$ cat src/rtl/fixed_point_divider_if.sv
// ============================================================================
// Module   : fixed_point_divider_if
// Brief    : Operand/result handshake bundle for the fixed-point divider.
// Revision : 1.0 - initial release
// ============================================================================
`default_nettype none

interface fixed_point_divider_if #(
    parameter int WIDTH = 32
);
    logic             in_valid;
    logic             in_ready;
    logic [WIDTH-1:0] dividend;
    logic [WIDTH-1:0] divisor;
    logic             in_overflow;
    logic             out_valid;
    logic             out_ready;
    logic [WIDTH-1:0] quotient;
    logic             out_overflow;
    logic             div_by_zero;

    modport master (
        output in_valid, dividend, divisor, in_overflow, out_ready,
        input  in_ready, out_valid, quotient, out_overflow, div_by_zero
    );

    modport slave (
        input  in_valid, dividend, divisor, in_overflow, out_ready,
        output in_ready, out_valid, quotient, out_overflow, div_by_zero
    );
endinterface

`default_nettype wire

$ cat src/rtl/fixed_point_divider.sv
// ============================================================================
// Module   : fixed_point_divider
// Brief    : Bit-serial restoring signed fixed-point divider with saturation.
// Revision : 1.0 - initial release
// ============================================================================
`default_nettype none

module fixed_point_divider #(
    parameter int WIDTH     = 32,
    parameter int FRAC_BITS = 16
) (
    input  wire logic            clk,
    input  wire logic            rst,
    fixed_point_divider_if.slave bus
);

    localparam int NUM_W = WIDTH + FRAC_BITS;
    localparam int CNT_W = $clog2(NUM_W + 1);

    localparam logic [CNT_W-1:0] C_LAST    = CNT_W'(NUM_W);
    localparam logic [CNT_W-1:0] C_CNT_ONE = CNT_W'(1);
    localparam logic [WIDTH-1:0] C_ONE     = WIDTH'(1);
    localparam logic [WIDTH-1:0] C_POS_MAX = {1'b0, {(WIDTH-1){1'b1}}};
    localparam logic [WIDTH-1:0] C_NEG_MIN = {1'b1, {(WIDTH-1){1'b0}}};

    localparam logic [1:0] S_IDLE = 2'd0;
    localparam logic [1:0] S_CALC = 2'd1;
    localparam logic [1:0] S_DONE = 2'd2;

    logic [1:0]       state_q, state_d;
    logic [NUM_W-1:0] num_q, num_d;
    logic [WIDTH-1:0] den_q, den_d;
    logic [WIDTH-1:0] rem_q, rem_d;
    logic [CNT_W-1:0] cnt_q, cnt_d;
    logic             sign_q, sign_d;
    logic             uovf_q, uovf_d;
    logic             dbz_pend_q, dbz_pend_d;
    logic [WIDTH-1:0] quot_q, quot_d;
    logic             ovf_q, ovf_d;
    logic             dbz_q, dbz_d;

    // Two's-complement negation read as unsigned is exact, including -2^(WIDTH-1)
    logic [WIDTH-1:0] w_a_mag;
    logic [WIDTH-1:0] w_b_mag;
    logic             w_div_zero;
    assign w_a_mag    = bus.dividend[WIDTH-1] ? (~bus.dividend + C_ONE) : bus.dividend;
    assign w_b_mag    = bus.divisor[WIDTH-1]  ? (~bus.divisor  + C_ONE) : bus.divisor;
    assign w_div_zero = (bus.divisor == '0);

    logic [WIDTH:0]   w_trial;
    logic [WIDTH:0]   w_diff;
    logic             w_ge;
    logic [WIDTH-1:0] w_rem_next;
    assign w_trial    = {rem_q, num_q[NUM_W-1]};
    assign w_diff     = w_trial - {1'b0, den_q};
    assign w_ge       = ~w_diff[WIDTH];
    assign w_rem_next = w_ge ? w_diff[WIDTH-1:0] : w_trial[WIDTH-1:0];

    // Negative results may reach exactly 2^(WIDTH-1); positive ones may not
    logic             w_hi_nz;
    logic             w_sat;
    logic [WIDTH-1:0] w_signed;
    assign w_hi_nz  = |num_q[NUM_W-1:WIDTH];
    assign w_sat    = sign_q ? (w_hi_nz | (num_q[WIDTH-1] & (|num_q[WIDTH-2:0])))
                             : (w_hi_nz | num_q[WIDTH-1]);
    assign w_signed = sign_q ? (~num_q[WIDTH-1:0] + C_ONE) : num_q[WIDTH-1:0];

    always_comb begin
        state_d    = state_q;
        num_d      = num_q;
        den_d      = den_q;
        rem_d      = rem_q;
        cnt_d      = cnt_q;
        sign_d     = sign_q;
        uovf_d     = uovf_q;
        dbz_pend_d = dbz_pend_q;
        quot_d     = quot_q;
        ovf_d      = ovf_q;
        dbz_d      = dbz_q;
        case (state_q)
            S_IDLE: begin
                if (bus.in_valid) begin
                    num_d      = {w_a_mag, {FRAC_BITS{1'b0}}};
                    den_d      = w_b_mag;
                    rem_d      = '0;
                    sign_d     = bus.dividend[WIDTH-1] ^ bus.divisor[WIDTH-1];
                    uovf_d     = bus.in_overflow;
                    dbz_pend_d = w_div_zero;
                    // A zero divisor skips the iterations and only spends the finalise cycle
                    cnt_d      = w_div_zero ? C_LAST : '0;
                    state_d    = S_CALC;
                end
            end
            S_CALC: begin
                if (cnt_q != C_LAST) begin
                    rem_d = w_rem_next;
                    num_d = {num_q[NUM_W-2:0], w_ge};
                    cnt_d = cnt_q + C_CNT_ONE;
                end else begin
                    state_d = S_DONE;
                    if (dbz_pend_q) begin
                        quot_d = sign_q ? C_NEG_MIN : C_POS_MAX;
                        ovf_d  = 1'b1;
                        dbz_d  = 1'b1;
                    end else begin
                        quot_d = w_sat ? (sign_q ? C_NEG_MIN : C_POS_MAX) : w_signed;
                        ovf_d  = w_sat | uovf_q;
                        dbz_d  = 1'b0;
                    end
                end
            end
            S_DONE: begin
                if (bus.out_ready) begin
                    state_d = S_IDLE;
                    ovf_d   = 1'b0;
                    dbz_d   = 1'b0;
                end
            end
            default: state_d = S_IDLE;
        endcase
    end

    always_ff @(posedge clk or posedge rst) begin
        if (rst) begin
            state_q    <= S_IDLE;
            num_q      <= '0;
            den_q      <= '0;
            rem_q      <= '0;
            cnt_q      <= '0;
            sign_q     <= 1'b0;
            uovf_q     <= 1'b0;
            dbz_pend_q <= 1'b0;
            quot_q     <= '0;
            ovf_q      <= 1'b0;
            dbz_q      <= 1'b0;
        end else begin
            state_q    <= state_d;
            num_q      <= num_d;
            den_q      <= den_d;
            rem_q      <= rem_d;
            cnt_q      <= cnt_d;
            sign_q     <= sign_d;
            uovf_q     <= uovf_d;
            dbz_pend_q <= dbz_pend_d;
            quot_q     <= quot_d;
            ovf_q      <= ovf_d;
            dbz_q      <= dbz_d;
        end
    end

    assign bus.in_ready     = (state_q == S_IDLE);
    assign bus.out_valid    = (state_q == S_DONE);
    assign bus.quotient     = quot_q;
    assign bus.out_overflow = ovf_q;
    assign bus.div_by_zero  = dbz_q;

endmodule

`default_nettype wire

$ cat src/flat_wrapper.sv
// flat-port wrapper written by rule: the top's interface ports become plain ports
module fixed_point_divider_flat 
#(
    parameter int WIDTH     = 32,
    parameter int FRAC_BITS = 16
)
  (clk, rst, bus_in_valid, bus_dividend, bus_divisor, bus_in_overflow, bus_out_ready, bus_in_ready, bus_out_valid, bus_quotient, bus_out_overflow, bus_div_by_zero);
  fixed_point_divider_if #(.WIDTH(WIDTH)) bus_i ();
  input  wire logic clk;
  input  wire logic rst;
  input wire logic [$bits(bus_i.in_valid)-1:0] bus_in_valid;
  input wire logic [$bits(bus_i.dividend)-1:0] bus_dividend;
  input wire logic [$bits(bus_i.divisor)-1:0] bus_divisor;
  input wire logic [$bits(bus_i.in_overflow)-1:0] bus_in_overflow;
  input wire logic [$bits(bus_i.out_ready)-1:0] bus_out_ready;
  output wire logic [$bits(bus_i.in_ready)-1:0] bus_in_ready;
  output wire logic [$bits(bus_i.out_valid)-1:0] bus_out_valid;
  output wire logic [$bits(bus_i.quotient)-1:0] bus_quotient;
  output wire logic [$bits(bus_i.out_overflow)-1:0] bus_out_overflow;
  output wire logic [$bits(bus_i.div_by_zero)-1:0] bus_div_by_zero;
  assign bus_i.in_valid = bus_in_valid;
  assign bus_i.dividend = bus_dividend;
  assign bus_i.divisor = bus_divisor;
  assign bus_i.in_overflow = bus_in_overflow;
  assign bus_i.out_ready = bus_out_ready;
  assign bus_in_ready = bus_i.in_ready;
  assign bus_out_valid = bus_i.out_valid;
  assign bus_quotient = bus_i.quotient;
  assign bus_out_overflow = bus_i.out_overflow;
  assign bus_div_by_zero = bus_i.div_by_zero;
  fixed_point_divider #(.WIDTH(WIDTH), .FRAC_BITS(FRAC_BITS)) u_core (.clk(clk), .rst(rst), .bus(bus_i));
endmodule
$ cat config.mk
export PLATFORM = asap7
export DESIGN_NAME = fixed_point_divider_flat
export DESIGN_NICKNAME = d
export VERILOG_FILES = /design/src/rtl/fixed_point_divider_if.sv /design/src/rtl/fixed_point_divider.sv /design/src/flat_wrapper.sv
export SDC_FILE = /design/constraint.sdc
export NUM_CORES = 1
export LEC_CHECK = 0
export BUFFER_PORTS_ARGS = -buffer_cell BUFx4_ASAP7_75t_R
export CORE_MARGIN = 2.5
export CORE_UTILIZATION = 35
export CORNER = WC
export DETAILED_ROUTE_END_ITERATION = 16
export PLACE_DENSITY_LB_ADDON = 0.08
export SYNTH_ARGS = -nofsm -noshare
export SYNTH_HDL_FRONTEND = slang
export SYNTH_SLANG_ARGS = --single-unit
export TNS_END_PERCENT = 50
$ cat constraint.sdc
# times in ps, capacitances in fF
create_clock -name clk -period 2810 [get_ports clk]
set_input_delay 843 -clock clk [delete_from_list [all_inputs] [get_ports clk]]
set_output_delay 843 -clock clk [all_outputs]
set_load 5 [all_outputs]
==> results of run 1 <==
cells in the mapped netlist (all sizes together) (8+ instances only):
master	number	area, um^2
XOR2	38	6.09
AND3	49	4.29
NAND3	9	1.44
AO22	25	3.28
AO221	14	2.04
INV	133	5.82
XNOR2	113	18.1
MAJ	9	1.18
AO32	18	2.10
OA211	42	4.90
DFFASRHQN	157	59.5
OAI21	46	5.37
NAND2	65	5.69
NOR2	19	1.66
BUF	70	5.10
AND2	87	7.61
OA21	113	11.5
OA31	8	1.75
OR3	63	5.51
AND4	19	1.94
AOI21	20	2.33
AO21	134	11.7
OR2	29	2.54
OR4	14	1.43
metrics by stage:
stage	instance area [um^2]	instances	hold WS [ps]	setup slack (ps)	power (uW)
5_1_grt	202	1718	86.6	1330	116
3_5_place_dp	195	1687	85.1	1231	52.4
2_1_floorplan	184	1477	80.7	1215	49.2
3_3_place_gp	195	1687	85.8	1234	52.4
6_report	202	1718	84.3	1342	113
4_1_cts	202	1718	85.1	1346	114
cell families after synthesis:
logic type,count (synthesis),share of synthesized area
fa+ha+maj,10,0.00783
other cells,1,0.000247
xor+xnor,151,0.137
buf+inv,203,0.0617
compound gates,432,0.266
flops,157,0.336
simple gates,367,0.190
layout by cell type, fill, tap and decap left out, drive strengths merged, types with 18 or more instances in the layout:
master / Yosys / routed
DFFASRHQN: 157 / 157
TIEHI: 1 / 157
INV: 133 / 140
BUF: 70 / 140
AO21: 134 / 134
OA21: 113 / 113
XNOR2: 113 / 113
AND2: 87 / 87
NAND2: 65 / 65
OR3: 63 / 63
AND3: 49 / 49
OAI21: 46 / 46
OA211: 42 / 42
XOR2: 38 / 38
OR2: 29 / 29
AO22: 25 / 25
AOI21: 20 / 20
AND4: 19 / 19
NOR2: 19 / 19
AO32: 18 / 18
power groups by stage:
| stage | Clock [uW] | Sequential (uW) | Combinational [uW] |
|---|---|---|---|
| after floorplan | 0 | 40.5 | 8.75 |
| after global placement | 0 | 40.0 | 12.4 |
| after detailed placement | 0 | 40.0 | 12.4 |
| after CTS | 62.5 | 39.2 | 12.4 |
| after global routing | 64.2 | 39.2 | 13.0 |
| final | 61.3 | 39.2 | 12.3 |
worst max-delay path, stage by stage:
cell    delay, ps
BUFx4          37
OR5x1         102
OR4x1          88
OR4x1          93
OR3x1          76
OR4x1          77
OR3x1          64
OR3x1          57
NOR2x1         27
OA21x2         40
OA21x2         31
state kept, by name, indices dropped and copies added, names as in the netlist:
| name | flops |
|---|---|
| u_core.bus.div_by_zero | 1 |
| u_core.bus.out_overflow | 1 |
| u_core.bus.quotient | 32 |
| u_core.cnt_q | 6 |
| u_core.dbz_pend_q | 1 |
| u_core.den_q | 32 |
| u_core.num_q | 48 |
| u_core.rem_q | 32 |
| u_core.sign_q | 1 |
| u_core.state_q | 2 |
| u_core.uovf_q | 1 |
cell type report:
| class | instances | area, um^2 |
|---|---|---|
| fill | 2567 | 294 |
| multi-input combinational | 960 | 106 |
| sequential | 157 | 59.5 |
| timing repair buffer | 116 | 11.6 |
| tie | 157 | 6.87 |
| clock buffer | 24 | 6.28 |
| inverter | 133 | 5.88 |
| tap | 164 | 4.78 |
| clock inverter | 7 | 0.656 |
final timing paths:
path                                         startpoint                       to  slack, ps  cells past startpoint
max in group asynchronous                           rst          u_core.rem_q[5]       1665                      4
worst max register to register        u_core.state_q[0]         u_core.num_q[16]       1923                      8
worst min-delay path            u_core.bus.quotient[31]  u_core.bus.quotient[31]         84                      1
min in group asynchronous                           rst   u_core.bus.quotient[0]        775                      2
worst min register to register  u_core.bus.quotient[31]  u_core.bus.quotient[31]         84                      1
worst max-delay path                     bus_divisor[3]          u_core.cnt_q[5]       1342                     11
per-layer routing:
layer / vias up / GRT usage / wire length [um]
M7: - / 0 / 0
M6: 0 / 0 / 0
M5: 0 / 0.0213 / 129
M4: 95 / 0.0206 / 267
M3: 461 / 0.123 / 1910
M2: 7267 / 0.159 / 1850
M1: 4870 / - / -
==> metrics.txt, run 1 <==
# rows=82; Port Buffers=104; gp weighted congestion=0.553; CTS sink count=157; Hold Path Class=flip-flop to flip-flop; Internal=81.8 uW; outcome=finished clean; FMAX=681 MHz; skew final=11.1 ps; vias in the first global route=11500; cell count after synthesis=1321; core area=496 um^2; Residual DRC=0; Flop pwr share=0.348; # hold bufs at CTS=0; Area Growth Syn to Fin=14.2%; setup TNS=0 ps; slew margin rel.=0.208; post-synthesis cell type count=34; CP required=2883 ps; Hold Violations, Final=0; Logic pwr share=0.109; drt pass-1 iters=4; Ant. Diodes=0; later-pin clock latency in the skew report=120 ps; post-layout minimum cycle time=1468 ps; pwr dens=559 mW/mm^2; sw frac=0.251; CP Max Fanout=6; CTS clk-pin slew, worst paths=20 ps; Ports=105; Clk pwr share=0.543; max-slew violations=0; share of layout cells above drive strength 1=0.382; total track usage=0.0664; Longest Clk Path Bufs=2; Tcrit/Tclk final=0.522; first-pass GRT wire length=6.39 mm; CP endpoint kind=flip-flop; Main synth FF type=DFFASRHQNx1; P_leak=2.68 uW; post-DR vias/cell=7.39; post-synthesis sequential area ratio=0.336; critical path data arrival time=1541 ps; DRT antenna net count=0; final core occ=0.407; dpl hpwl=3.10 mm; Synth Warn #=1; cts repair resizes=0; Synth Register Bits=157; Post-CTS Setup Bufs=0; syn avg cell area=0.134 um^2; worst-margin pin slew=254 ps; Setup-failing EPs final=0; vias=12700; fin nets=1612; TritonCTS clock tree=done; kind of critical path=input pin to flip-flop; Root Driver=BUFx8; initial DRC count=252; H-tree depth=4; Max VDD drop=341 uV; DR WL/cell=2.42 um; critical path startpoint category=input pin; NetSw=28.4 uW; Starting Density=0.356; die width=27.5 um; final wirelength=4.15 mm; RSZ-0062 raised after global routing=no; maxcap violations=0; die area=755 um^2; die height=27.5 um; Mapped Area=177 um^2; Post-synth ARST share=1.00; largest net degree at the start of global routing=82; gr ovfl total=0; Inserted Clock Buffers=17
No activity file was read; power rests on OpenSTA's default activity.
==> inputs of run 2 (changes only) <==
ABC_AREA = 1   (was not set)
clock period = 1350 ps   (was 2810 ps; I/O delays follow)
==> run 2 against run 1 <==
- routed wire length up 14%
- synthesized area up 10%
- global-route usage up 0.32 points
- combinational power rose to 65 times the previous value
- core utilization down 0.071 points
- synthesized cell count up 18%
- worst hold slack worse by 1.6 ps
- sequential power rose to 6.5 times the previous value
- die area up 8.5%
- count of clock-buffer cells in the layout down 6
- critical path type unchanged
==> metrics.txt, run 2 <==
pre-CTS setup slack=381 ps; CP endpoint kind=flip-flop; Crit path largest cell delay=94 ps; M3 wire len=2.05 mm; die height=28.6 um; # hold bufs at CTS=0; Area Growth Syn to Fin=13.7%; critical path data arrival time=924 ps; drt pass-1 iters=3; NetSw=575 uW; Logic pwr share=0.675; final wirelength=4.72 mm; worst hold path startpoint=u_core.bus.quotient[31]; outcome=finished clean; Synth top area share=0.305; CP required=1428 ps; cell count after synthesis=1560; FF-to-FF Start=u_core.state_q[1]; die area=819 um^2; top cells by area, synth=DFFASRHQNx1 30%, OAI21x1 11%, NOR2x1 7.9%; Root Driver=BUFx8; M2 WL=2.21 mm; cts repair resizes=0; commonest cells after routing, fill and taps aside=221 x INVx1, 179 x OAI21x1, 176 x NOR2x1; Inserted Clock Buffers=17; post-synthesis cell type count=40; reg-to-reg setup timing slack=545 ps; die width=28.6 um; Post-CTS Setup Bufs=0; pwr dens=5310 mW/mm^2; post-synthesis sequential area ratio=0.305; Port Buffers=104; first-pass GRT wire length=7.22 mm; RSZ-0062 raised after global routing=no; Slowest cell on crit path=NOR3x1; Synth Warn #=1; initial DRC count=272; footprint of the multi-input gates=120 um^2; filler cell count in the final layout=2885; Ports=105; worst-margin pin slew=272 ps; critical path startpoint category=input pin; slew margin rel.=0.148; Buf+Inv Stages, Crit Path=2; TritonCTS clock tree=done; Commonest cells post-synth=224 x INVx1, 179 x OAI21x1, 176 x NOR2x1; Clk pwr share=0.109; skew final=11.9 ps; DR WL/cell=2.39 um; Internal=603 uW; CTS clk-pin slew, worst paths=21 ps; later-pin clock latency in the skew report=121 ps; Hold Path Class=flip-flop to flip-flop; Synth Register Bits=157; Highest Signal Layer=M5; top-count cell post-synth=INVx1; M4 WL=362 um; # rows=86; fin nets=1856; Hold Violations, Final=0; vias=13700; syn avg cell area=0.125 um^2; post-layout minimum cycle time=846 ps; register area=59.5 um^2; Reg2Reg Depth=7; WHS Path Cells=1; Crit Reg-Reg Endpoint=u_core.num_q[26]; kind of critical path=input pin to flip-flop; DRT antenna net count=0; P_leak=2.03 uW; final worst slack=504 ps; commonest non-fill, non-tap cell in the layout=INVx1; Flop pwr share=0.216; Max VDD drop=1430 uV; Main synth FF type=DFFASRHQNx1; Setup-failing EPs final=0; gp weighted congestion=0.567; CP Max Fanout=6; Top reg by flops=u_core.num_q; vias in the first global route=12200; max FFs per register=48; gr ovfl total=0; core area=547 um^2; delay-heaviest family, CP=simple AND/OR/NAND/NOR gates; Longest Clk Path Bufs=2; H-tree depth=4; hold endpoint=u_core.bus.quotient[31]; Tcrit/Tclk final=0.627; setup TNS=0 ps; Post-synth ARST share=1.00; largest net degree at the start of global routing=81; cell mode on critical path=NOR2x1; Residual DRC=0; FMAX=1180 MHz; total track usage=0.0697; post-DR vias/cell=6.96; dpl hpwl=3.62 mm; share of layout cells above drive strength 1=0.213; sw frac=0.487; area leader, netlist=DFFASRHQNx1; max-slew violations=0; Starting Density=0.357; worst path cell trace=BUFx4 -> NOR2x1 -> NAND2x1 -> NOR2x1 -> AND3x1 -> NAND3x1 -> NOR3x1 -> INVx1 -> OAI21x1 -> XOR2x2 -> AO21x1; maxcap violations=0; CTS sink count=157; Mapped Area=195 um^2; Ant. Diodes=0
-- run 2: cell count changes after synthesis, moves of 38 or more --
cell / change
AND2x2: -47
OAI21x1: +133
XNOR2x2: -83
AOI21x1: +70
NAND2x1: +109
INVx1: +91
OA21x2: -67
OA211x2: -38
OR3x1: -44
NOR2x1: +157
XOR2x2: +42
-- run 2: cell type report --
cell class / count / area share
multi-input combinational: 1100 / 0.541
clock inverter: 14 / 0.0127
inverter: 236 / 0.0478
timing repair buffer: 117 / 0.0530
sequential: 157 / 0.268
tap: 172 / 0.0226
clock buffer: 18 / 0.0242
tie: 157 / 0.0309
-- run 2: power groups by stage --
stage                     clock [uW]  combinational (uW)  sequential, uW
after floorplan                    0                 706             244
after global routing             135                 844             260
after global placement             0                 800             257
final                            128                 797             255
after detailed placement           0                 803             257
after CTS                        131                 804             256
-- run 2: how the worst max path moves through the flow --
| stage | start | end | slack [ps] | depth (start not counted) |
|---|---|---|---|---|
| floorplan | rst | u_core.bus.div_by_zero | 193 | 1 |
| global placement | bus_divisor[0] | u_core.den_q[23] | 381 | 11 |
| detailed placement | bus_divisor[0] | u_core.den_q[23] | 381 | 11 |
| CTS | bus_divisor[0] | u_core.den_q[23] | 499 | 11 |
| global route | bus_divisor[0] | u_core.den_q[23] | 479 | 11 |
| finish | bus_divisor[0] | u_core.den_q[23] | 504 | 11 |
-- run 2: cells by family after synthesis --
family / after synthesis / share of synthesized area
xor gates and xnor gates: 121 / 0.100
other: 1 / 0.000224
AOI/OAI and AO/OA: 469 / 0.269
adders and majority gates: 2 / 0.00172
DFF: 157 / 0.305
and+or+nand+nor: 508 / 0.244
buffers and inverters: 302 / 0.0797
-- run 2: stage by stage --
stage	cell area [um^2]	total power (uW)	hold slack, ps	util	instances
after CTS	222	1190	83.8	0.406	1971
after detailed placement	214	1060	83.9	0.391	1939
after global placement	214	1060	83.4	0.391	1939
final	222	1180	82.7	0.406	1971
after floorplan	202	950	79.0	-	1716
after global routing	222	1240	85.8	0.406	1971
-- run 2: routing by layer --
metal | GRT usage | vias up
M7 | 0 | -
M6 | 0 | 0
M5 | 0.0154 | 0
M4 | 0.0238 | 76
M3 | 0.122 | 539
M2 | 0.180 | 7778
M1 | - | 5322
